This design was run with modified .lib files in place of the original ASAP7 PDK's. Gate delays, capacitances and power were changed (see the excerpt below), so these are not the results of the original ASAP7. The PDK's .lef, .gds and wire RC files are unchanged.

**config.mk**
```make
export PLATFORM = asap7
export DESIGN_NAME = bitserial_mac_array
export DESIGN_NICKNAME = d
export VERILOG_FILES = /design/src/rtl/imc_pkg.sv /design/src/rtl/imc_adder_tree_p.sv /design/src/rtl/bitserial_mac_array.sv
export SDC_FILE = /design/constraint.sdc
export NUM_CORES = 1
export LEC_CHECK = 0
export ABC_AREA = 1
export BUFFER_PORTS_ARGS = -buffer_cell BUFx2_ASAP7_75t_R
export CAP_MARGIN = 25
export CORE_MARGIN = 2
export CORE_UTILIZATION = 55
export CORNER = TC
export DETAILED_ROUTE_END_ITERATION = 7
export HOLD_SLACK_MARGIN = 5.0
export PLACE_DENSITY = 0.76
export SLEW_MARGIN = 0
export SYNTH_ARGS = -nofsm -noshare
export SYNTH_HDL_FRONTEND = slang
export SYNTH_SLANG_ARGS = --single-unit
export TC_NLDM_LIB_FILES = /design/modified/asap7sc7p5t_AO_RVT_TT_nldm_211120.lib /design/modified/asap7sc7p5t_INVBUF_RVT_TT_nldm_220122.lib /design/modified/asap7sc7p5t_OA_RVT_TT_nldm_211120.lib /design/modified/asap7sc7p5t_SIMPLE_RVT_TT_nldm_211120.lib /design/modified/asap7sc7p5t_SEQ_RVT_TT_nldm_220123.lib
```
**constraint.sdc**
```tcl
# times in ps, capacitances in fF
create_clock -name clk -period 13700 [get_ports clk]
set_input_delay 0 -clock clk [delete_from_list [all_inputs] [get_ports clk]]
set_output_delay 0 -clock clk [all_outputs]
set_load 5 [all_outputs]
```
**src/rtl/imc_pkg.sv**
```systemverilog
// Shared types and default sizing for the bit-serial in-memory MAC array.
package imc_pkg;

   typedef enum logic [1:0] {
      IDLE = 2'd0,
      RUN  = 2'd1,
      DONE = 2'd2
   } state_t;

   localparam int unsigned DEF_ROWS  = 16;
   localparam int unsigned DEF_BANKS = 4;
   localparam int unsigned DEF_XBITS = 4;
   localparam int unsigned DEF_WBITS = 4;

   // Width that holds a sum of n unsigned wbits-wide terms without truncation.
   function automatic int unsigned psum_width(input int unsigned n, input int unsigned wbits);
      return wbits + $clog2(n);
   endfunction

endpackage

```
**src/rtl/imc_adder_tree_p.sv**
```systemverilog
// Combinational partial-sum: adds every weight whose activation bit is set.
module imc_adder_tree_p
   import imc_pkg::*;
#(
   parameter  int unsigned N      = DEF_ROWS * DEF_BANKS,
   parameter  int unsigned WBITS  = DEF_WBITS,
   localparam int unsigned PSUM_W = psum_width(N, WBITS)
) (
   input  logic [N-1:0]            sel,
   input  logic [N-1:0][WBITS-1:0] w,
   output logic [PSUM_W-1:0]       psum
);

   // Gated accumulation of all N weights; the output width covers N * max weight.
   always_comb begin
      psum = '0;
      for (int i = 0; i < int'(N); i++) begin
         if (sel[i]) begin
            psum = psum + PSUM_W'(w[i]);
         end
      end
   end

endmodule

```
**src/rtl/bitserial_mac_array.sv**
```systemverilog
// Bit-serial MAC: one activation bit per cycle, MSB first, over BANKS x ROWS weights.
module bitserial_mac_array
   import imc_pkg::*;
#(
   parameter  int unsigned ROWS   = DEF_ROWS,
   parameter  int unsigned BANKS  = DEF_BANKS,
   parameter  int unsigned XBITS  = DEF_XBITS,
   parameter  int unsigned WBITS  = DEF_WBITS,
   localparam int unsigned PSUM_W = psum_width(ROWS * BANKS, WBITS),
   localparam int unsigned RES_W  = PSUM_W + XBITS + 1
) (
   input  logic                                    clk,
   input  logic                                    rst,
   input  logic                                    start,
   input  logic                                    abort,
   input  logic                                    signed_mode,
   input  logic [ROWS-1:0][XBITS-1:0]              xin,
   input  logic [BANKS-1:0][ROWS-1:0][WBITS-1:0]   wbank,
   output logic                                    busy,
   output logic                                    done,
   output logic signed [RES_W-1:0]                 result
);

   localparam int unsigned N     = ROWS * BANKS;
   localparam int unsigned IDX_W = (XBITS > 1) ? $clog2(XBITS) : 1;

   state_t state, state_nxt;
   logic   busy_nxt, done_nxt;

   logic [ROWS-1:0][XBITS-1:0]            x_lat;
   logic [BANKS-1:0][ROWS-1:0][WBITS-1:0] w_lat;
   logic                                  sm_lat;
   logic signed [RES_W-1:0]               acc;
   logic signed [RES_W-1:0]               acc_nxt;
   logic signed [RES_W-1:0]               psum_ext;
   logic [IDX_W-1:0]                      bit_idx;

   logic [ROWS-1:0]            xbit;
   logic [N-1:0]               tree_sel;
   logic [N-1:0][WBITS-1:0]    tree_w;
   logic [PSUM_W-1:0]          psum;

   logic start_ok;
   logic run_step;
   logic last_bit;
   logic msb_bit;

   assign start_ok = (state == IDLE) && start;
   assign run_step = (state == RUN) && !abort;
   assign last_bit = (bit_idx == '0);
   assign msb_bit  = (bit_idx == IDX_W'(XBITS - 1));

   // Current activation bit of every row, taken from the latched operands.
   for (genvar r = 0; r < int'(ROWS); r++) begin : g_xbit
      assign xbit[r] = x_lat[r][bit_idx];
   end

   // Flatten bank/row into one adder-tree lane; each bank reuses the row's activation bit.
   for (genvar b = 0; b < int'(BANKS); b++) begin : g_bank
      for (genvar r = 0; r < int'(ROWS); r++) begin : g_row
         assign tree_sel[b*ROWS + r] = xbit[r];
         assign tree_w[b*ROWS + r]   = w_lat[b][r];
      end
   end

   imc_adder_tree_p #(
      .N     (N),
      .WBITS (WBITS)
   ) u_tree (
      .sel  (tree_sel),
      .w    (tree_w),
      .psum (psum)
   );

   // Shift-and-add step; the signed MSB carries negative weight, so it seeds acc with -psum.
   always_comb begin
      psum_ext = RES_W'(psum);
      if (sm_lat && msb_bit) begin
         acc_nxt = RES_W'(0) - psum_ext;
      end else begin
         acc_nxt = (acc <<< 1) + psum_ext;
      end
   end

   // Next-state and registered-output decode; abort outranks bit progression.
   always_comb begin
      state_nxt = state;
      busy_nxt  = 1'b0;
      done_nxt  = 1'b0;
      case (state)
         IDLE: begin
            if (start) begin
               state_nxt = RUN;
            end
         end
         RUN: begin
            if (abort) begin
               state_nxt = IDLE;
            end else if (last_bit) begin
               state_nxt = DONE;
            end
         end
         DONE: begin
            state_nxt = IDLE;
         end
         default: begin
            state_nxt = IDLE;
         end
      endcase
      busy_nxt = (state_nxt == RUN);
      done_nxt = (state_nxt == DONE);
   end

   // State and status flags.
   always_ff @(posedge clk) begin
      if (rst) begin
         state <= IDLE;
         busy  <= 1'b0;
         done  <= 1'b0;
      end else begin
         state <= state_nxt;
         busy  <= busy_nxt;
         done  <= done_nxt;
      end
   end

   // Operand latch, accumulator, bit index and result register.
   always_ff @(posedge clk) begin
      if (rst) begin
         x_lat   <= '0;
         w_lat   <= '0;
         sm_lat  <= 1'b0;
         acc     <= '0;
         bit_idx <= '0;
         result  <= '0;
      end else if (start_ok) begin
         x_lat   <= xin;
         w_lat   <= wbank;
         sm_lat  <= signed_mode;
         acc     <= '0;
         bit_idx <= IDX_W'(XBITS - 1);
      end else if (run_step) begin
         acc <= acc_nxt;
         if (last_bit) begin
            result <= acc_nxt;
         end else begin
            bit_idx <= bit_idx - IDX_W'(1);
         end
      end
   end

endmodule

```
**asap7_excerpts/config.mk**
```make
# Excerpt of asap7/config.mk
# The design's config.mk overrides what is set with ?=.
export DONT_USE_CELLS          = *x1p*_ASAP7* *xp*_ASAP7*
export DONT_USE_CELLS          += SDF* ICG*
export IO_PLACER_H             ?= M4
export IO_PLACER_V             ?= M5
export PLACE_DENSITY ?= 0.60
export MIN_ROUTING_LAYER       ?= M2
export MIN_CLK_ROUTING_LAYER   ?= M4
export MAX_ROUTING_LAYER       ?= M7
```
**asap7_excerpts/tech.lef**
```lef
# Excerpt of asap7/lef/asap7_tech_1x_201209.lef
LAYER M2
  TYPE ROUTING ;
  DIRECTION HORIZONTAL ;
  WIDTH 0.018 ;
  PITCH 0.045 0.036 ;
END M2
LAYER M3
  TYPE ROUTING ;
  DIRECTION VERTICAL ;
  PITCH 0.036 ;
  WIDTH 0.018 ;
END M3
LAYER M4
  TYPE ROUTING ;
  DIRECTION HORIZONTAL ;
  PITCH 0.048 ;
  WIDTH 0.024 ;
END M4
LAYER M5
  TYPE ROUTING ;
  DIRECTION VERTICAL ;
  PITCH 0.048 ;
  WIDTH 0.024 ;
END M5
LAYER M6
  TYPE ROUTING ;
  DIRECTION HORIZONTAL ;
  PITCH 0.064 ;
  WIDTH 0.032 ;
END M6
LAYER M7
  TYPE ROUTING ;
  DIRECTION VERTICAL ;
  PITCH 0.064 ;
  WIDTH 0.032 ;
  TYPE ROUTING ;
  DIRECTION VERTICAL ;
END M7
# Excerpt of asap7/lef/asap7sc7p5t_28_R_1x_220121a.lef
SITE asap7sc7p5t
  CLASS CORE ;
  SIZE 0.054 BY 0.270 ;
END asap7sc7p5t
```
**asap7_excerpts/setRC.tcl**
```tcl
# Excerpt of asap7/setRC.tcl
# Resistance in kohm and capacitance in fF, per um of wire. Final timing uses extracted values instead.
set_layer_rc -layer M2 -resistance 4.62311E-02 -capacitance 1.84542E-01
set_layer_rc -layer M3 -resistance 3.63251E-02 -capacitance 1.53955E-01
set_layer_rc -layer M4 -resistance 2.03083E-02 -capacitance 1.89434E-01
set_layer_rc -layer M5 -resistance 1.93005E-02 -capacitance 1.71593E-01
set_layer_rc -layer M6 -resistance 1.18619E-02 -capacitance 1.76146E-01
set_layer_rc -layer M7 -resistance 1.25311E-02 -capacitance 1.47030E-01
set_wire_rc -signal -resistance 3.23151E-02 -capacitance 1.73323E-01
set_wire_rc -clock -resistance 5.13971E-02 -capacitance 1.44549E-01
```
**asap7_excerpts/modified/cells.lib**
```liberty
/* modified .lib: these are not the original PDK's values */
/* Excerpt of the modified library that the flow read. Cells: for some kinds of gate, the type with
   the most instances after synthesis of the first run. Some cells of the worst setup path after
   layout of the first run are included. Some of that path's arcs have their delay table, with only
   the index points near the path's slews and loads. Where several tables fit an arc's edges, the
   slowest sets its delay; tables that set no delay on this path are left out. The other tables are
   samples, cut to their first index points. All files have the units and conditions of the first.
   Everything else is left out. */
/* /design/modified/asap7sc7p5t_AO_RVT_TT_nldm_211120.lib (modified) */
library (asap7sc7p5t_AO_RVT_TT_nldm_211120) {
  delay_model : table_lookup;
  capacitive_load_unit (1,ff);
  leakage_power_unit : "1pW";
  time_unit : "1ps";
  voltage_unit : "1V";
  input_threshold_pct_fall : 50;
  input_threshold_pct_rise : 50;
  nom_voltage : 0.7;
  output_threshold_pct_fall : 50;
  output_threshold_pct_rise : 50;
  slew_lower_threshold_pct_fall : 10;
  slew_lower_threshold_pct_rise : 10;
  slew_upper_threshold_pct_fall : 90;
  slew_upper_threshold_pct_rise : 90;
  lu_table_template (delay_template_7x7_x1) {
    variable_1 : input_net_transition;
    variable_2 : total_output_net_capacitance;
  }
  cell (AOI21x1_ASAP7_75t_R) {
    area : 0.11664;
    leakage_power () {
      value : 73.6362;
    }
    pin (Y) {
      direction : output;
      function : "(!A1 * !B) + (!A2 * !B)";
      timing () {
        related_pin : "B";
        timing_sense : negative_unate;
        timing_type : combinational;
        when : "(A1 * !A2)";
        cell_fall (delay_template_7x7_x1) {
          index_1 ("40, 80");
          index_2 ("1.44, 2.88, 5.76");
          values ( \
            "26.7256, 34.9701, 47.9809", \
            "35.5874, 46.9809, 64.4574" \
          );
        }
      }
    }
    pin (A1) {
      direction : input;
      capacitance : 1.40178;
      rise_capacitance : 1.38453;
      fall_capacitance : 1.40178;
    }
    pin (A2) {
      direction : input;
      capacitance : 1.21374;
      rise_capacitance : 1.21374;
      fall_capacitance : 1.21271;
    }
    pin (B) {
      direction : input;
      capacitance : 1.42931;
      rise_capacitance : 1.42931;
      fall_capacitance : 1.42682;
    }
  }
}
/* /design/modified/asap7sc7p5t_INVBUF_RVT_TT_nldm_220122.lib (modified) */
library (asap7sc7p5t_INVBUF_RVT_TT_nldm_211120) {
  lu_table_template (delay_template_7x7_x1) {
    variable_1 : input_net_transition;
    variable_2 : total_output_net_capacitance;
  }
  cell (BUFx2_ASAP7_75t_R) {
    area : 0.0729;
    leakage_power () {
      value : 98.2267;
    }
    pin (Y) {
      direction : output;
      function : "A";
    }
    pin (A) {
      direction : input;
      capacitance : 0.801418;
      rise_capacitance : 0.801418;
      fall_capacitance : 0.801345;
    }
  }
  cell (BUFx3_ASAP7_75t_R) {
    area : 0.08748;
    pin (Y) {
      direction : output;
      function : "A";
      timing () {
        related_pin : "A";
        timing_sense : positive_unate;
        timing_type : combinational;
        cell_rise (delay_template_7x7_x1) {
          index_1 ("20, 40, 80");
          index_2 ("46.08, 92.16");
          values ( \
            "110.519, 194.018", \
            "117.786, 201.327", \
            "127.832, 211.44" \
          );
        }
      }
    }
    pin (A) {
      direction : input;
      capacitance : 0.944385;
      rise_capacitance : 0.944385;
      fall_capacitance : 0.944349;
    }
  }
  cell (INVx1_ASAP7_75t_R) {
    area : 0.04374;
    leakage_power () {
      value : 18.9288;
    }
    pin (Y) {
      direction : output;
      function : "!A";
    }
    pin (A) {
      direction : input;
      capacitance : 0.805906;
      rise_capacitance : 0.805906;
      fall_capacitance : 0.805541;
    }
  }
  cell (INVx4_ASAP7_75t_R) {
    area : 0.08748;
    pin (Y) {
      direction : output;
      function : "!A";
      timing () {
        related_pin : "A";
        timing_sense : negative_unate;
        timing_type : combinational;
        cell_fall (delay_template_7x7_x1) {
          index_1 ("80, 160, 320");
          index_2 ("11.52, 23.04, 46.08");
          values ( \
            "48.4619, 69.4132, 100.777", \
            "64.5373, 93.1158, 136.338", \
            "85.4354, 125.283, 183.998" \
          );
        }
      }
    }
    pin (A) {
      direction : input;
      capacitance : 3.03739;
      rise_capacitance : 3.03693;
      fall_capacitance : 3.03739;
    }
  }
}
/* /design/modified/asap7sc7p5t_OA_RVT_TT_nldm_211120.lib (modified) */
library (asap7sc7p5t_OA_RVT_TT_nldm_211120) {
  lu_table_template (delay_template_7x7_x1) {
    variable_1 : input_net_transition;
    variable_2 : total_output_net_capacitance;
  }
  power_lut_template (power_template_7x7_x1) {
    variable_1 : input_transition_time;
    variable_2 : total_output_net_capacitance;
  }
  cell (OA21x2_ASAP7_75t_R) {
    area : 0.10206;
    leakage_power () {
      value : 67.5724;
    }
    pin (Y) {
      direction : output;
      function : "(A1 * B) + (A2 * B)";
      internal_power () {
        related_pin : "B";
        when : "(!A1 * A2)";
        rise_power (power_template_7x7_x1) {
          index_1 ("5, 10");
          index_2 ("1.44, 2.88, 5.76");
          values ( \
            "0.243717, 0.255495, 0.267444", \
            "0.238522, 0.249944, 0.262199" \
          );
        }
      }
    }
    pin (A1) {
      direction : input;
      capacitance : 0.726636;
      rise_capacitance : 0.71676;
      fall_capacitance : 0.726636;
    }
    pin (A2) {
      direction : input;
      capacitance : 0.766207;
      rise_capacitance : 0.76494;
      fall_capacitance : 0.766207;
    }
    pin (B) {
      direction : input;
      capacitance : 0.750177;
      rise_capacitance : 0.750177;
      fall_capacitance : 0.740295;
    }
  }
  cell (OAI21x1_ASAP7_75t_R) {
    area : 0.11664;
    pin (Y) {
      direction : output;
      function : "(!A1 * !A2) + (!B)";
      timing () {
        related_pin : "A1";
        timing_sense : negative_unate;
        timing_type : combinational;
        cell_rise (delay_template_7x7_x1) {
          index_1 ("40, 80, 160");
          index_2 ("1.44, 2.88");
          values ( \
            "30.3015, 39.0767", \
            "39.8555, 51.5425", \
            "52.9273, 68.4969" \
          );
        }
      }
    }
    pin (A1) {
      direction : input;
      capacitance : 1.45724;
      rise_capacitance : 1.45724;
      fall_capacitance : 1.43714;
    }
    pin (A2) {
      direction : input;
      capacitance : 1.24777;
      rise_capacitance : 1.24777;
      fall_capacitance : 1.24767;
    }
    pin (B) {
      direction : input;
      capacitance : 1.6384;
      rise_capacitance : 1.6356;
      fall_capacitance : 1.6384;
    }
  }
}
/* /design/modified/asap7sc7p5t_SIMPLE_RVT_TT_nldm_211120.lib (modified) */
library (asap7sc7p5t_SIMPLE_RVT_TT_nldm_211120) {
  lu_table_template (delay_template_7x7_x1) {
    variable_1 : input_net_transition;
    variable_2 : total_output_net_capacitance;
  }
  power_lut_template (power_template_7x7_x1) {
    variable_1 : input_transition_time;
    variable_2 : total_output_net_capacitance;
  }
  cell (AND2x2_ASAP7_75t_R) {
    area : 0.08748;
    leakage_power () {
      value : 77.8887;
    }
    pin (Y) {
      direction : output;
      function : "(A * B)";
    }
    pin (A) {
      direction : input;
      capacitance : 0.565491;
      rise_capacitance : 0.565491;
      fall_capacitance : 0.550021;
    }
    pin (B) {
      direction : input;
      capacitance : 0.615797;
      rise_capacitance : 0.615449;
      fall_capacitance : 0.615797;
    }
  }
  cell (AND2x4_ASAP7_75t_R) {
    area : 0.1458;
    pin (Y) {
      direction : output;
      function : "(A * B)";
      timing () {
        related_pin : "B";
        timing_sense : positive_unate;
        timing_type : combinational;
        cell_fall (delay_template_7x7_x1) {
          index_1 ("40, 80, 160");
          index_2 ("2.88, 5.76, 11.52");
          values ( \
            "45.1652, 49.8797, 57.9191", \
            "58.4523, 63.5921, 71.9211", \
            "77.1619, 82.7276, 91.7725" \
          );
        }
      }
    }
    pin (A) {
      direction : input;
      capacitance : 1.1967;
      rise_capacitance : 1.1967;
      fall_capacitance : 1.17016;
    }
    pin (B) {
      direction : input;
      capacitance : 1.15411;
      rise_capacitance : 1.15298;
      fall_capacitance : 1.15411;
    }
  }
  cell (FAx1_ASAP7_75t_R) {
    area : 0.20412;
    leakage_power () {
      value : 80.6318;
    }
    pin (CON) {
      direction : output;
      function : "(!A * !B) + (!A * !CI) + (!B * !CI)";
    }
    pin (SN) {
      direction : output;
      function : "(A * B * !CI) + (A * !B * CI) + (!A * B * CI) + (!A * !B * !CI)";
      timing () {
        related_pin : "B";
        timing_sense : non_unate;
        timing_type : combinational;
        cell_rise (delay_template_7x7_x1) {
          index_1 ("20, 40");
          index_2 ("1.44, 2.88, 5.76");
          values ( \
            "47.2146, 71.0976, 118.279", \
            "52.9012, 76.728, 123.878" \
          );
        }
      }
    }
    pin (A) {
      direction : input;
      capacitance : 2.32024;
      rise_capacitance : 2.31558;
      fall_capacitance : 2.32024;
    }
    pin (B) {
      direction : input;
      capacitance : 2.53582;
      rise_capacitance : 2.53474;
      fall_capacitance : 2.53582;
    }
    pin (CI) {
      direction : input;
      capacitance : 1.89796;
      rise_capacitance : 1.89522;
      fall_capacitance : 1.89796;
    }
  }
  cell (NAND2x1_ASAP7_75t_R) {
    area : 0.08748;
    leakage_power () {
      value : 42.8807;
    }
    pin (Y) {
      direction : output;
      function : "(!A) + (!B)";
      timing () {
        related_pin : "A";
        timing_sense : negative_unate;
        timing_type : combinational;
        cell_rise (delay_template_7x7_x1) {
          index_1 ("5, 10");
          index_2 ("0.72, 1.44, 2.88");
          values ( \
            "12.245, 15.7427, 22.5649", \
            "14.2691, 17.8817, 24.6811" \
          );
        }
      }
      internal_power () {
        related_pin : "B";
        rise_power (power_template_7x7_x1) {
          index_1 ("5, 10, 20");
          index_2 ("0.72, 1.44");
          values ( \
            "0.288904, 0.300396", \
            "0.277538, 0.286542", \
            "0.266294, 0.273145" \
          );
        }
      }
    }
    pin (A) {
      direction : input;
      capacitance : 1.45557;
      rise_capacitance : 1.45557;
      fall_capacitance : 1.40234;
    }
    pin (B) {
      direction : input;
      capacitance : 1.45579;
      rise_capacitance : 1.4536;
      fall_capacitance : 1.45579;
    }
  }
  cell (NOR2x1_ASAP7_75t_R) {
    area : 0.08748;
    leakage_power () {
      value : 61.5471;
    }
    pin (Y) {
      direction : output;
      function : "(!A * !B)";
    }
    pin (A) {
      direction : input;
      capacitance : 1.44196;
      rise_capacitance : 1.38779;
      fall_capacitance : 1.44196;
    }
    pin (B) {
      direction : input;
      capacitance : 1.46474;
      rise_capacitance : 1.46474;
      fall_capacitance : 1.46118;
    }
  }
  cell (NOR2x2_ASAP7_75t_R) {
    area : 0.1458;
    pin (Y) {
      direction : output;
      function : "(!A * !B)";
      timing () {
        related_pin : "B";
        timing_sense : negative_unate;
        timing_type : combinational;
        cell_fall (delay_template_7x7_x1) {
          index_1 ("40, 80");
          index_2 ("2.88, 5.76");
          values ( \
            "23.295, 31.0845", \
            "30.8503, 41.6349" \
          );
        }
      }
    }
    pin (A) {
      direction : input;
      capacitance : 2.78034;
      rise_capacitance : 2.6822;
      fall_capacitance : 2.78034;
    }
    pin (B) {
      direction : input;
      capacitance : 2.9532;
      rise_capacitance : 2.9532;
      fall_capacitance : 2.94267;
    }
  }
  cell (OR3x1_ASAP7_75t_R) {
    area : 0.08748;
    leakage_power () {
      value : 73.102;
    }
    pin (Y) {
      direction : output;
      function : "(A) + (B) + (C)";
    }
    pin (A) {
      direction : input;
      capacitance : 0.751216;
      rise_capacitance : 0.751216;
      fall_capacitance : 0.748553;
    }
    pin (B) {
      direction : input;
      capacitance : 0.702389;
      rise_capacitance : 0.688014;
      fall_capacitance : 0.702389;
    }
    pin (C) {
      direction : input;
      capacitance : 0.702752;
      rise_capacitance : 0.687036;
      fall_capacitance : 0.702752;
    }
  }
  cell (OR3x2_ASAP7_75t_R) {
    area : 0.10206;
    pin (Y) {
      direction : output;
      function : "(A) + (B) + (C)";
      timing () {
        related_pin : "A";
        timing_sense : positive_unate;
        timing_type : combinational;
        cell_fall (delay_template_7x7_x1) {
          index_1 ("5, 10, 20");
          index_2 ("1.44, 2.88");
          values ( \
            "26.8172, 30.225", \
            "27.6857, 31.0864", \
            "29.8141, 33.2114" \
          );
        }
      }
    }
    pin (A) {
      direction : input;
      capacitance : 0.751154;
      rise_capacitance : 0.751154;
      fall_capacitance : 0.750211;
    }
    pin (B) {
      direction : input;
      capacitance : 0.699912;
      rise_capacitance : 0.685471;
      fall_capacitance : 0.699912;
    }
    pin (C) {
      direction : input;
      capacitance : 0.737197;
      rise_capacitance : 0.722497;
      fall_capacitance : 0.737197;
    }
  }
  cell (XOR2x2_ASAP7_75t_R) {
    area : 0.16038;
    leakage_power () {
      value : 86.1462;
    }
    pin (Y) {
      direction : output;
      function : "(A * !B) + (!A * B)";
      timing () {
        related_pin : "A";
        timing_sense : positive_unate;
        timing_type : combinational;
        when : "!B";
        cell_rise (delay_template_7x7_x1) {
          index_1 ("5, 10, 20");
          index_2 ("1.44, 2.88");
          values ( \
            "33.8201, 39.5558", \
            "35.5912, 41.323", \
            "38.8751, 44.5802" \
          );
        }
      }
    }
    pin (A) {
      direction : input;
      capacitance : 1.2155;
      rise_capacitance : 1.10767;
      fall_capacitance : 1.2155;
    }
    pin (B) {
      direction : input;
      capacitance : 1.28308;
      rise_capacitance : 1.28308;
      fall_capacitance : 1.27292;
    }
  }
}
/* /design/modified/asap7sc7p5t_SEQ_RVT_TT_nldm_220123.lib (modified) */
library (asap7sc7p5t_SEQ_RVT_TT_nldm_220123) {
  lu_table_template (delay_template_7x7) {
    variable_1 : input_net_transition;
    variable_2 : total_output_net_capacitance;
  }
  power_lut_template (passive_power_template_7x1) {
    variable_1 : input_transition_time;
  }
  cell (DFFHQNx1_ASAP7_75t_R) {
    area : 0.2916;
    leakage_power () {
      value : 130.95;
    }
    pin (QN) {
      direction : output;
      function : "IQN";
    }
    pin (CLK) {
      direction : input;
      capacitance : 0.50322;
      rise_capacitance : 0.502935;
      fall_capacitance : 0.50322;
      internal_power () {
        when : "(!D * !QN)";
        fall_power (passive_power_template_7x1) {
          index_1 ("5, 10, 20");
          values ( \
            "0.745988, 0.741527, 0.733858" \
          );
        }
      }
    }
    pin (D) {
      direction : input;
      capacitance : 0.592351;
      rise_capacitance : 0.592351;
      fall_capacitance : 0.589048;
    }
    ff (IQN,IQNN) {
      clocked_on : "CLK";
      next_state : "!D";
    }
  }
  cell (DFFHQNx2_ASAP7_75t_R) {
    area : 0.30618;
    pin (QN) {
      direction : output;
      function : "IQN";
      timing () {
        related_pin : "CLK";
        timing_sense : non_unate;
        timing_type : rising_edge;
        cell_rise (delay_template_7x7) {
          index_1 ("20, 40");
          index_2 ("11.52, 23.04, 46.08");
          values ( \
            "82.8046, 105.89, 149.317", \
            "87.9028, 110.989, 154.422" \
          );
        }
      }
    }
    pin (CLK) {
      direction : input;
      capacitance : 0.503351;
      rise_capacitance : 0.503351;
      fall_capacitance : 0.502987;
    }
    pin (D) {
      direction : input;
      capacitance : 0.592571;
      rise_capacitance : 0.592571;
      fall_capacitance : 0.589226;
    }
    ff (IQN,IQNN) {
      clocked_on : "CLK";
      next_state : "!D";
    }
  }
}
```
The following results are with the modified .lib, not the original.
Word level (Yosys, flattened, before mapping)
Cells that the tools add are included.
{ "classes": {"n_addsub": 66, "magnitude_cmp": 1, "eq_ne": 5, "mux": 104, "bitwise_logic": 1, "n_reduce_logical": 10} }
{ "ops": {"columns": ["operator", "count"], "rows": [
  ["10-bit two-way mux", 63],
  ["10-bit by 4-bit adder with 10-bit output", 62],
  ["1-bit binary-select mux with 2-bit select", 16],
  ["1-bit two-way mux", 16],
  ["15-bit by 11-bit adder with 15-bit output", 1],
  ["15-bit two-way mux", 1],
  ["2-bit two-way mux", 6],
  ["1-bit by 10-bit subtractor with 11-bit output (first input constant)", 1],
  ["4-bit by 4-bit adder with 5-bit output", 1],
  ["2-bit by 1-bit equality test with 1-bit output (second input constant)", 2],
  ["2-bit equality test (second input constant)", 2],
  ["2-bit zero test", 2],
  ["4-bit two-way mux", 1],
  ["2-bit case mux with 2 select lines", 1],
  ["1-bit logical AND", 3],
  ["2-bit by 3-bit less-than comparator with 1-bit output (second input constant)", 1],
  ["3-bit AND reduction", 1],
  ["2-bit inequality test (second input constant)", 1],
  ["2-bit AND reduction", 1],
  ["2-bit nonzero test", 1],
  ["2-bit OR reduction", 1],
  ["2-bit by 1-bit subtractor with 2-bit output (second input constant)", 1],
  ["1-bit zero test", 1],
  ["1-bit NOT", 1]
]} }
{ "totals": {"register_bits": 356, "elab_cells": 274} }

Longest topological paths before layout
Gate-level depths: netlist of the first run.
{ "logic_depth": {"depth_word": 131, "mapped_depth": 242, "depth_no_buf": 239} }

Hierarchy
Synthesis of the first run repeated with hierarchy kept, for this count alone.
{ "unflattened": {"hier_cells": 4142, "hier_area_um2": 454.809} }
{ "by_module_without_submodules": {"columns": ["module", "n_inst", "cells_each", "area_per_inst_um2"], "rows": [
  ["imc_adder_tree_p", 1, 2429, 234.767],
  ["bitserial_mac_array", 1, 1713, 220.041]
]} }

Worst setup path before layout of the first run
OpenSTA, ideal clock, no wires.
{ "synth_timing": {"path_type": "reg-to-reg", "startpoint": "register bit_idx[0]", "endpoint": "register acc[10]", "setup_ps": 18.8, "arrival_time_ps": 8586.0, "slack_ps": 5095.2, "path_stages_with_launch": 236, "synth_period_minus_slack_ps": 8604.8, "cell_sequence": "DFFHQNx1 -> BUFx12f -> BUFx12f -> NAND2x2 -> NAND2x2 -> OR2x6 -> NAND2x2 -> BUFx4f -> NAND2x1 -> NOR2x1 -> FAx1 -> NOR2x1 -> AO21x2 -> FAx1 -> NOR2x1 -> AO21x2 -> FAx1 -> NAND2x1 -> [... 200 more ...] -> AO21x1 -> FAx1 -> NOR2x1 -> AO21x1 -> FAx1 -> AO21x1 -> BUFx2 -> FAx1 -> INVx1 -> FAx1 -> INVx1 -> FAx1 -> AOI21x1 -> OAI21x1 -> OAI21x1 -> AND2x4 -> OR3x2 -> AOI21x1"} }
{ "synth_via": {"elab_chain_len": 131} }
{ "synth_rtl": {"columns": ["item", "line_no", "text"], "rows": [
  ["start: declaration", "bitserial_mac_array.sv:36", "logic [IDX_W-1:0] bit_idx;"],
  ["start signal: assignment", "bitserial_mac_array.sv:141", "bit_idx <= IDX_W'(XBITS - 1);"],
  ["start signal: assignment", "bitserial_mac_array.sv:147", "bit_idx <= bit_idx - IDX_W'(1);"],
  ["1-bit binary-select mux with 2-bit select", "bitserial_mac_array.sv:55", "assign xbit[r] = x_lat[r][bit_idx];"],
  ["1-bit two-way mux (implied by the code)", "bitserial_mac_array.sv:55", null],
  ["4-bit two-way mux", "imc_adder_tree_p.sv:18", "if (sel[i]) begin"],
  ["4-bit by 4-bit adder with 5-bit output", "imc_adder_tree_p.sv:19", "psum = psum + PSUM_W'(w[i]);"],
  ["10-bit two-way mux", "imc_adder_tree_p.sv:18", null],
  ["10-bit by 4-bit adder with 10-bit output", "imc_adder_tree_p.sv:19", null],
  ["10-bit two-way mux", "imc_adder_tree_p.sv:18", null],
  ["10-bit by 4-bit adder with 10-bit output", "imc_adder_tree_p.sv:19", null],
  ["[... 115 more ...]", null, null],
  ["10-bit by 4-bit adder with 10-bit output", "imc_adder_tree_p.sv:19", null],
  ["10-bit two-way mux", "imc_adder_tree_p.sv:18", null],
  ["10-bit by 4-bit adder with 10-bit output", "imc_adder_tree_p.sv:19", null],
  ["10-bit two-way mux", "imc_adder_tree_p.sv:18", null],
  ["10-bit by 4-bit adder with 10-bit output", "imc_adder_tree_p.sv:19", null],
  ["10-bit two-way mux", "imc_adder_tree_p.sv:18", null],
  ["15-bit by 11-bit adder with 15-bit output or 1-bit by 10-bit subtractor with 11-bit output (tied branches)", "bitserial_mac_array.sv:81, bitserial_mac_array.sv:79", null],
  ["15-bit two-way mux (*)", "bitserial_mac_array.sv:78", "if (sm_lat && msb_bit) begin"],
  ["end signal: assignment", "bitserial_mac_array.sv:143", "acc <= acc_nxt;"],
  ["end: declaration", "bitserial_mac_array.sv:33", "logic signed [RES_W-1:0] acc;"]
]} }
Every way passes the cells marked *; elsewhere a longest branch is shown, timed or not. The select of a mux whose other input is x is not followed.
A chain may end at the register's enable or synchronous reset.

Worst setup path in the final report of the first run
{ "layout_timing": {"startpoint": "register bit_idx[0]", "endpoint": "register result[10]"} }
{ "layout_via": {"elab_chain_len": 131} }
{ "layout_rtl": {"columns": ["item", "line_no", "text"], "rows": [
  ["1-bit binary-select mux with 2-bit select", "bitserial_mac_array.sv:55", null],
  ["1-bit two-way mux (implied by the code)", "bitserial_mac_array.sv:55", null],
  ["4-bit two-way mux", "imc_adder_tree_p.sv:18", null],
  ["4-bit by 4-bit adder with 5-bit output", "imc_adder_tree_p.sv:19", null],
  ["10-bit two-way mux", "imc_adder_tree_p.sv:18", null],
  ["10-bit by 4-bit adder with 10-bit output", "imc_adder_tree_p.sv:19", null],
  ["10-bit two-way mux", "imc_adder_tree_p.sv:18", null],
  ["10-bit by 4-bit adder with 10-bit output", "imc_adder_tree_p.sv:19", null],
  ["[... 115 more ...]", null, null],
  ["10-bit by 4-bit adder with 10-bit output", "imc_adder_tree_p.sv:19", null],
  ["10-bit two-way mux", "imc_adder_tree_p.sv:18", null],
  ["10-bit by 4-bit adder with 10-bit output", "imc_adder_tree_p.sv:19", null],
  ["10-bit two-way mux", "imc_adder_tree_p.sv:18", null],
  ["10-bit by 4-bit adder with 10-bit output", "imc_adder_tree_p.sv:19", null],
  ["10-bit two-way mux", "imc_adder_tree_p.sv:18", null],
  ["15-bit by 11-bit adder with 15-bit output or 1-bit by 10-bit subtractor with 11-bit output (tied branches)", "bitserial_mac_array.sv:81, bitserial_mac_array.sv:79", null],
  ["15-bit two-way mux", "bitserial_mac_array.sv:78", null],
  ["end signal: assignment", "bitserial_mac_array.sv:145", "result <= acc_nxt;"],
  ["end: declaration", "bitserial_mac_array.sv:21", "output logic signed [RES_W-1:0] result"]
]} }
Several ways; a longest one is shown, not always the timed one. The select of a mux whose other input is x is not followed.

Use of the excerpt's cells after synthesis of the first run
{ "synth_cells_by_type": {"columns": ["cell_type", "count", "total_area_um2"], "rows": [
  ["INVx1", 622, 27.206],
  ["NAND2x1", 454, 39.716],
  ["OA21x2", 407, 41.538],
  ["DFFHQNx1", 354, 103.226],
  ["OR3x1", 342, 29.918],
  ["AOI21x1", 339, 39.541],
  ["NOR2x1", 321, 28.081],
  ["OAI21x1", 229, 26.711],
  ["FAx1", 176, 35.925],
  ["BUFx2", 118, 8.602],
  ["AND2x2", 77, 6.736],
  ["OR3x2", 38, 3.878],
  ["XOR2x2", 36, 5.774],
  ["NOR2x2", 27, 3.937],
  ["BUFx3", 12, 1.050],
  ["AND2x4", 7, 1.021],
  ["INVx4", 4, 0.350],
  ["types not in the excerpt (35)", 715, 78.134],
  ["total", 4278, 481.344]
]} }

Cell delays on the worst setup path of the routed design of the first run
Extracted parasitics: loads include the wires, and delays are computed at the effective capacitance, not at the whole load.
{ "layout_launch": {"path_type": "reg-to-reg", "launch_clock_arrival_ps": 147.1} }
{ "layout_path_arcs": {"columns": ["cell_type", "arc", "edges", "wire_delay_in_ps", "in_slew_ps", "load_cap_fF", "arc_delay_ps"], "rows": [
  ["DFFHQNx2", "CLK->QN", "rise->rise", 0.0, 31.7, 14.32, 90.8],
  ["BUFx3", "A->Y", "rise->rise", 1.0, 74.9, 52.85, 119.9],
  ["INVx4", "A->Y", "rise->fall", 32.9, 260.8, 18.06, 95.4],
  ["OAI21x1", "A2->Y", "fall->rise", 5.9, 133.8, 2.99, 56.0],
  ["NOR2x2", "B->Y", "rise->fall", 0.2, 67.8, 5.05, 35.8],
  ["NOR2x2", "B->Y", "fall->rise", 0.3, 41.3, 25.93, 77.1],
  ["NOR2x1", "B->Y", "rise->fall", 3.2, 149.3, 1.07, 35.0],
  ["AO21x2", "B->Y", "fall->fall", 0.1, 39.3, 3.40, 57.9],
  ["FAx1", "B->SN", "fall->rise", 0.4, 32.1, 1.44, 50.6],
  ["NOR2x1", "A->Y", "rise->fall", 0.1, 53.5, 0.76, 24.2],
  ["AO21x2", "B->Y", "fall->fall", 0.1, 44.4, 3.49, 59.7],
  ["FAx1", "B->CON", "fall->rise", 0.2, 34.9, 2.01, 37.5],
  ["[... 238 more ...]", null, null, null, null, null, null],
  ["INVx1", "A->Y", "rise->fall", 0.1, 48.2, 1.98, 32.2],
  ["FAx1", "CI->CON", "fall->rise", 0.1, 37.1, 2.23, 38.0],
  ["INVx1", "A->Y", "rise->fall", 0.1, 61.8, 1.93, 35.3],
  ["FAx1", "CI->CON", "fall->rise", 0.1, 40.9, 2.19, 38.8],
  ["INVx1", "A->Y", "rise->fall", 0.2, 59.4, 1.93, 34.6],
  ["FAx1", "CI->CON", "fall->rise", 0.1, 40.1, 2.31, 39.5],
  ["AOI21x1", "B->Y", "rise->fall", 0.1, 57.5, 2.33, 36.5],
  ["OAI21x1", "A1->Y", "fall->rise", 0.2, 41.5, 2.82, 39.1],
  ["OAI21x1", "A1->Y", "rise->fall", 0.3, 48.2, 6.48, 43.5],
  ["AND2x4", "B->Y", "fall->fall", 1.1, 63.6, 2.26, 51.9],
  ["OR3x2", "A->Y", "fall->fall", 0.2, 15.9, 2.69, 31.8],
  ["AOI21x1", "A2->Y", "fall->rise", 0.3, 16.3, 0.64, 19.4]
]} }
{ "layout_path_end": {"arrival_time_ps": 10152.0, "required_time_ps": 13829.5, "slack_ps": 3677.5} }

The following results are with the modified .lib, not the original.
==> results of run 1 <==
## metrics by stage
step / setup slack [ps] / area [um^2]
after floorplan: 5095 / 481.3
after global placement: 4215 / 501.1
after detailed placement: 4006 / 501.1
after CTS: 3982 / 577.3
after global routing: 3310 / 624.3
final: 3677 / 624.3
## sequential cells by signal, indices dropped and copies added (netlist names)
| name | count |
|---|---|
| bit_idx | 2 |
| busy | 1 |
| x_lat | 64 |
| done | 1 |
| tree_w | 256 |
| sm_lat | 1 |
| acc | 14 |
| result | 15 |
## placed cells by master, fill, tap and decap left out, types with 4 or more instances in the layout
master       n
AND2x2      77
AND2x4       7
AND3x1      39
AO21x1      78
AO21x2      10
AOI21x1    339
BUFx16f     14
BUFx2     1947
BUFx3       36
BUFx6f       5
DFFHQNx1   353
FAx1       176
INVx1      614
INVx2       43
INVx3        7
INVx4        8
MAJx2        7
MAJx3        4
NAND2x1    454
NAND2x2     38
NAND3x1     11
NOR2x1     321
NOR2x2      27
NOR3x1       4
OA211x2    188
OA21x2     407
OAI21x1    229
OR2x2      118
OR2x4       23
OR2x6        5
OR3x1      342
OR3x2       38
OR3x4       10
OR4x1       30
OR4x2       31
XNOR2x2      8
XOR2x2      36
## cells by family after synthesis
group | Yosys count | share of synthesized area
and+or+nand+nor | 1585 | 0.3068
AOI/OAI and AO/OA | 1256 | 0.2871
buffers and inverters | 851 | 0.09881
DFF | 354 | 0.2145
adders and majority gates | 187 | 0.07775
xor gates and xnor gates | 45 | 0.01502
## report_power, final
part / internal, uW / total, uW / leakage [uW] / switching (uW)
clock: 13.7 / 26.4 / 0.00640 / 12.6
sequential: 43.7 / 46.9 / 0.0457 / 3.17
combinational: 162 / 401 / 0.269 / 239
total: 219 / 474 / 0.321 / 255
## cell type report
| type | instances | area share |
|---|---|---|
| clock buffer | 23 | 0.008944 |
| inverter | 672 | 0.04913 |
| multi-input combinational | 3073 | 0.5294 |
| tap | 271 | 0.01266 |
| clock inverter | 6 | 0.001261 |
| sequential | 354 | 0.1654 |
| timing repair buffer | 1985 | 0.2332 |
## what timing repair did
action                    4_1_cts  5_1_grt
hold endpoints to repair      353      350
hold buffers                  957      646
resized for setup               0        0
## worst paths after layout
path	depth (start not counted)	start	endpoint	slack, ps
worst max register to register	232	bit_idx[0]	result[10]	3677
worst max-delay path	232	bit_idx[0]	result[10]	3677
worst min register to register	2	result[11]	result[11]	86
worst min-delay path	6	wbank[189]	tree_w[189]	10
## worst register-to-register path, delay by kind of cell (launching register included)
family	cells	stage delay [ps]
flops	1	91
compound gates	69	2430
buf+inv	30	1447
fa+ha+maj	67	3968
simple gates	66	2069
## per-layer routing
layer / vias to the layer above / global-route usage / part of all wire
M4: 807 / 0.03738 / 0.14
M2: 24700 / 0.3069 / 0.28
M1: 17360 / - / -
M6: 12 / 0 / 0.0012
M5: 24 / 0.02649 / 0.066
M3: 4391 / 0.2931 / 0.51
M7: - / 0 / 0.0022
==> summary.txt, run 1 <==
Outcome
  – Status: finished, violations left
  – Failing checks: max-slew violations

Setup path
  – CP most frequent cell: FAx1
  – CP required: 13,830 ps
  – Crit path max-delay family: adder cells
  – Kind of critical path: register to register
  – Worst path slowest cell: BUFx3
  – CP bufs+invs: 30
  – Max stage delay on crit path: 120 ps
  – Worst EP arrival: 10,152 ps
  – Startpoint Class: register
  – Crit-path max FO: 44
  – Worst Setup End Kind: register

Synth
  – Netlist cell types: 52
  – Cells after synthesis: 4,278
  – Post-synthesis net count: 4,779
  – Synthesized flop and latch total: 354
  – Top post-synthesis cells by count: 622 x INVx1, 454 x NAND2x1, 407 x OA21x2, 354 x DFFHQNx1, 342 x OR3x1
  – Biggest area consumer among synthesized cells: DFFHQNx1
  – Mapped cell area: 481.3 um^2
  – Synth Warn #: 1
  – FFs w/ async S/R, synth: 0
  – Most common cell in the synthesized netlist: INVx1
  – Syn_area_per_cell: 0.1125 um^2
  – Area contributors post-synth: DFFHQNx1 21%, OA21x2 8.6%, NAND2x1 8.3%
  – Synth Flop Type: DFFHQNx1
  – Seq/Total Area, Yosys: 0.2145
  – Yosys top cell area share: 0.2145

Floorplanning
  – Total core area: 859.8 um^2
  – I/O pin cnt: 342
  – Die span in y: 33.58 um
  – Initial core utilization: 0.5599
  – Die X: 33.58 um
  – Die ar.: 1128 um^2
  – Core Rows: 108

Hold path
  – Class of the worst hold path: input port to register

Finish
  – Layout cell share with drive strength beyond 1: 0.5088
  – Multi-input logic area: 330.6 um^2
  – Ant. Diodes: 0
  – Sequential Area: 103.2 um^2
  – Fin util: 0.7262
  – Final non-filler cell total: 6,384
  – Final nets: 6,604
  – Area delta synth->final: 29.71%
  – Fill count: 3,694

Detailed routing
  – First-pass iteration count of the detailed router: 5
  – Drt via density: 7.407
  – DRT iter0 DRCs: 1,089
  – M3 wire length: 8143 um
  – M2 Routed Length: 4540 um
  – Antenna-violating nets left: 0
  – Drt drc: 0
  – DRT Wirelength: 16,100 um
  – Vias: 47.29k
  – M4 wire len: 2293 um
  – WL/cell: 2.521 um

STA
  – Final period util: 0.7316
  – Fmax: 99.78 MHz
  – Worst Tran Pin Value: 350.0 ps
  – Max-slew violations: 37
  – RSZ-0062 raised after global routing: no
  – Final Skew: 16.26 ps
  – Min Hold Slack: 10.37 ps
  – Crit path time final: 10,023 ps
  – Worst slew margin: -0.09366
  – Sum Neg Setup Slack: 0 ps
  – Final setup violation count: 0
  – Final Hold Viols: 0

Power
  – Maximum vdd drop: 505.9 uV
  – Pwr per Cell Area: 759.3 nW/um^2
  – Leakage Power: 0.3212 uW
  – Total power: 474.0 uW

Clock network
  – CTS tree: built
  – Clock latency on the worst-skew pair: 147 ps
  – Clk slew on worst S/H paths: 32 ps
  – Setup Buffers After CTS: 0
  – Root buffer cell: BUFx8
  – CTS buffer count: 17
  – Max H-tree Level: 1
  – Clock Tree Buf Depth: 3
  – Sinks on Clock Net: 354

Global route
  – GRT overflow: 0
  – Largest net degree at the start of global routing: 88
  – Overall Global Routing Usage: 0.1374
  – Vias in the first global route: 38.80k
  – First-pass GRT wire length: 20,150 um

Placement
  – IO Port Bufs: 341
  – GPL Wtd Cong: 0.5867
  – DP Cell Count: 4,752
  – Hpwl dp: 9253 um

Job
  – MaxCap Viol Count: 0
No activity file was read; power rests on OpenSTA's default activity.
==> run 2, diff against run 1 <==
==> constraint.sdc (replaced) <==
# times in ps, capacitances in fF
create_clock -name clk -period 9980 [get_ports clk]
set_input_delay 0 -clock clk [delete_from_list [all_inputs] [get_ports clk]]
set_output_delay 0 -clock clk [all_outputs]
set_load 5 [all_outputs]
The following results are with the modified .lib, not the original.
==> summary.txt, run 2 (synthesized netlist as in run 1, its figures left out) <==
Placement
  – Hpwl dp: 9260 um
  – DP Cell Count: 4,749
  – IO Port Bufs: 341
  – GPL Wtd Cong: 0.5848

STA
  – Final Hold Viols: 0
  – Final Skew: 26.94 ps
  – Min Hold Slack: 2.455 ps
  – Crit path time final: 9907 ps
  – Worst slew margin: 0.04950
  – Final period util: 0.9927
  – Max-slew violations: 0
  – Worst Tran Pin Value: 304.2 ps
  – Final setup violation count: 0
  – Fmax: 100.9 MHz
  – Sum Neg Setup Slack: 0 ps

Hold path
  – Class of the worst hold path: input port to register

Floorplanning
  – Core Rows: 108
  – Die X: 33.58 um
  – Initial core utilization: 0.5599
  – Die ar.: 1128 um^2
  – I/O pin cnt: 342
  – Die span in y: 33.58 um
  – Total core area: 859.8 um^2

Detailed routing
  – Vias: 48.64k
  – First-pass iteration count of the detailed router: 4
  – Antenna-violating nets left: 0
  – Drt via density: 7.470
  – DRT Wirelength: 16,730 um
  – WL/cell: 2.569 um
  – Drt drc: 0
  – DRT iter0 DRCs: 1,130

Clock network
  – Clock latency on the worst-skew pair: 159 ps
  – CTS buffer count: 18
  – CTS tree: built
  – Max H-tree Level: 1
  – Root buffer cell: BUFx8
  – Clock Tree Buf Depth: 3
  – Clk slew on worst S/H paths: 33 ps
  – Sinks on Clock Net: 354

Global route
  – GRT overflow: 0
  – Vias in the first global route: 38.51k
  – Overall Global Routing Usage: 0.1375
  – First-pass GRT wire length: 20,150 um
  – Largest net degree at the start of global routing: 106

Power
  – Leakage Power: 0.3299 uW
  – Pwr per Cell Area: 1038 nW/um^2
  – Maximum vdd drop: 761.4 uV

Finish
  – Ant. Diodes: 0
  – Sequential Area: 103.3 um^2
  – Area delta synth->final: 32.07%
  – Final nets: 6,730
  – Layout cell share with drive strength beyond 1: 0.5191
  – Multi-input logic area: 330.6 um^2
  – Max FFs per register: 256
  – Most common cell after layout, fill and taps aside: BUFx2
  – Final non-filler cell total: 6,511
  – Fill count: 3,584
  – Commonest non-fill, non-tap cells in the layout: 2,063 x BUFx2, 613 x INVx1, 454 x NAND2x1, 407 x OA21x2, 352 x DFFHQNx1

Setup path
  – Crit path max-delay family: adder cells
  – Worst EP arrival: 10,046 ps
  – Startpoint Class: register
  – Max stage delay on crit path: 90 ps
  – CP most frequent cell: FAx1
  – CP required: 10,119 ps
  – Worst Setup End Kind: register
  – Crit-path max FO: 37
  – Kind of critical path: register to register
  – CP bufs+invs: 32
  – Worst path slowest cell: DFFHQNx3

Job
  – MaxCap Viol Count: 0

Outcome
  – Status: finished, final reports clean
-- run 2: tightest hold or removal path, stage by stage --
cell	delay, ps
BUFx2	22
NAND2x1	13
NOR2x1	15
BUFx6f	51
OA21x2	62
-- run 2: power by group --
part	switching (uW)	total (uW)	internal, uW
combinational	331	554	223
clock	18.6	41.4	22.8
sequential	4.32	64.3	59.9
-- run 2: per-layer routing --
| layer | wire (um) | vias up | global-route usage |
|---|---|---|---|
| M7 | 32 | - | 0 |
| M6 | 32 | 9 | 0 |
| M5 | 1158 | 24 | 0.02768 |
| M4 | 2407 | 951 | 0.03697 |
| M3 | 8456 | 4660 | 0.2916 |
| M2 | 4641 | 25390 | 0.3088 |
| M1 | - | 17600 | - |
-- run 2: final cells by class --
type                    count  area share
clock buffers              25     0.01025
well taps                 271     0.01243
flip-flops and latches    354      0.1624
multi-input cells        3073      0.5200
inverters                 672     0.04835
repair buffers           2110      0.2443
clock inverters             6    0.002202
-- run 2: stage by stage --
stage / util / power, uW / setup WS [ps] / cell area [um^2]
floorplan: - / 558.6 / 1375 / 481.3
global placement: 0.5829 / 585.3 / 501.6 / 501.1
detailed placement: 0.5829 / 589.4 / 317.8 / 501.1
CTS: 0.6732 / 640.6 / 303.2 / 578.8
global route: 0.7394 / 676.8 / -236.0 / 635.7
finish: 0.7394 / 659.9 / 73.30 / 635.7
-- run 2: path summary, 6_finish.rpt --
kind	startpoint	endpoint	slack, ps	depth (start not counted)
worst max register to register	bit_idx[0]	result[10]	73	235
worst max-delay path	bit_idx[0]	result[10]	73	235
worst min register to register	result[10]	result[10]	86	2
worst min-delay path	start	bit_idx[0]	2	5
-- run 2: what timing repair did --
action                                 CTS  global route
endpoints found under the hold margin  353           353
hold buffers                           957           764
setup endpoints to repair                0            21
setup buffers                            0            10
resized for setup                        0            12
==> run 3, diff against run 2 <==
--- a/config.mk
+++ b/config.mk
@@ -6,7 +6,7 @@
 export NUM_CORES = 1
 export LEC_CHECK = 0
 export ABC_AREA = 1
-export BUFFER_PORTS_ARGS = -buffer_cell BUFx2_ASAP7_75t_R
+export BUFFER_PORTS_ARGS = -buffer_cell BUFx4_ASAP7_75t_R
 export CAP_MARGIN = 25
 export CORE_MARGIN = 2
 export CORE_UTILIZATION = 55
The following results are with the modified .lib, not the original.
==> summary.txt, run 3 (synthesized netlist as in run 1, its figures left out) <==
STA
  – Final period util: 0.9763
  – Worst slew margin: 0.1316
  – Final setup violation count: 0
  – Fmax: 102.6 MHz
  – Crit path time final: 9744 ps
  – Final Hold Viols: 0
  – Worst Tran Pin Value: 277.9 ps
  – Max-slew violations: 0
  – Final Skew: 17.82 ps

Power
  – Reg power frac: 0.098
  – Leakage Power: 0.3306 uW
  – Maximum vdd drop: 784.4 uV
  – Pwr per Cell Area: 1041 nW/um^2
  – Clk pwr share: 0.058
  – P_int: 303.7 uW
  – Psw: 349.6 uW
  – Comb power frac: 0.844
  – Sw Share: 0.5349

Clock network
  – Sinks on Clock Net: 354
  – Max H-tree Level: 1
  – Clock latency on the worst-skew pair: 150 ps
  – Root buffer cell: BUFx8
  – Clock Tree Buf Depth: 3
  – Clk slew on worst S/H paths: 29 ps
  – CTS tree: built
  – CTS buffer count: 17

Finish
  – Ant. Diodes: 0
  – Fin util: 0.7304
  – Sequential Area: 103.3 um^2
  – Area delta synth->final: 30.46%
  – Max FFs per register: 256
  – Layout cell share with drive strength beyond 1: 0.5012
  – Fill count: 3,696
  – Most common cell after layout, fill and taps aside: BUFx2
  – Final non-filler cell total: 6,283
  – Multi-input logic area: 330.6 um^2
  – Final nets: 6,502
  – Commonest non-fill, non-tap cells in the layout: 1,490 x BUFx2, 611 x INVx1, 454 x NAND2x1, 407 x OA21x2, 352 x DFFHQNx1

Hold path
  – Class of the worst hold path: input port to register

Setup path
  – Worst Setup End Kind: register
  – Max stage delay on crit path: 101 ps
  – Startpoint Class: register
  – CP most frequent cell: FAx1
  – Crit-path max FO: 11
  – Worst R2R Setup Slack: 236 ps
  – Worst path slowest cell: DFFHQNx3
  – Crit path max-delay family: adder cells
  – Worst EP arrival: 9870 ps
  – CP bufs+invs: 30
  – CP required: 10,107 ps
  – Kind of critical path: register to register

Detailed routing
  – M4 wire len: 2184 um
  – M2 Routed Length: 4641 um
  – M3 wire length: 7916 um
  – Drt drc: 0
  – Drt via density: 7.377
  – Vias: 46.35k
  – DRT Wirelength: 15,680 um
  – First-pass iteration count of the detailed router: 6
  – WL/cell: 2.495 um
  – DRT iter0 DRCs: 1,012
  – Antenna-violating nets left: 0

Floorplanning
  – I/O pin cnt: 342
  – Core Rows: 108
  – Die span in y: 33.58 um
  – Die ar.: 1128 um^2
  – Initial core utilization: 0.5599
  – Total core area: 859.8 um^2
  – Die X: 33.58 um

Placement
  – Hpwl dp: 9272 um
  – GPL Wtd Cong: 0.5930
  – IO Port Bufs: 341
  – DP Cell Count: 4,753

Global route
  – First-pass GRT wire length: 20,230 um
  – Vias in the first global route: 38.58k
  – Overall Global Routing Usage: 0.1383
  – Largest net degree at the start of global routing: 87
  – GRT overflow: 0

Job
  – MaxCap Viol Count: 0

Outcome
  – Status: finished, final reports clean
==> run 3: cell types whose count changed in the layout (fill, tap and decap cells not counted), sizes merged <==
cell  previous run  this run
BUF           2135      1909
INV            676       674
==> run 3: worst paths after layout <==
path	startpoint	to	depth (start not counted)
hold reg to reg	acc[2]	acc[2]	2
setup / recovery	bit_idx[0]	result[10]	235
hold / removal	wbank[249]	tree_w[249]	6
setup reg to reg	bit_idx[0]	result[10]	235
==> run 3: what timing repair did <==
| item | in CTS | in global routing |
|---|---|---|
| endpoints found under the setup margin | 0 | 21 |
| hold buffers | 957 | 532 |
| resized for setup | 0 | 6 |
| hold endpoints to repair | 353 | 352 |
| setup buffers | 0 | 11 |
==> run 3: cell type report <==
type | instances | share of cell area
inverters | 672 | 0.04894
repair buffers | 1883 | 0.2365
well taps | 271 | 0.01258
clock inverters | 4 | 0.001440
multi-input cells | 3073 | 0.5264
clock buffers | 26 | 0.009728
flip-flops and latches | 354 | 0.1645
==> run 3: per-stage QoR <==
step	cell area [um^2]	total power (uW)	setup WS, ps	TNS [ps]	hold slack, ps
2_1_floorplan	481.3	558.6	1375	0	17.72
3_3_place_gp	511.3	588.0	550.4	0	51.78
3_5_place_dp	511.3	591.7	343.5	0	51.99
4_1_cts	588.0	639.6	319.4	0	-91.89
5_1_grt	628.0	673.0	-112.4	-980.2	4.722
6_report	628.0	653.6	236.5	0	9.656
==> run 3: worst register-to-register path, delay by kind of cell, from the launching register on <==
family                     cells  stage delay (ps)
AOI/OAI and AO/OA             68             2356
adders and majority gates     68             3927
buffers and inverters         30             1249
DFF                            1              101
and+or+nand+nor               69             2090
==> run 3: routing by layer <==
layer,vias to the layer above,share of wire,track usage
M7,-,0.00089,0
M6,6,0.00045,0
M5,16,0.058,0.02389
M4,624,0.14,0.04153
M3,3870,0.50,0.2925
M2,24680,0.30,0.3110
M1,17160,-,-
==> run 3: power groups by stage <==
stage	sequential, uW	clock [uW]	combinational [uW]
after global routing	64.4	38.7	570
after global placement	66.3	0	522
after floorplan	65.6	0	493
final	64.3	37.9	551
after CTS	64.1	37.3	538
after detailed placement	66.3	0	525
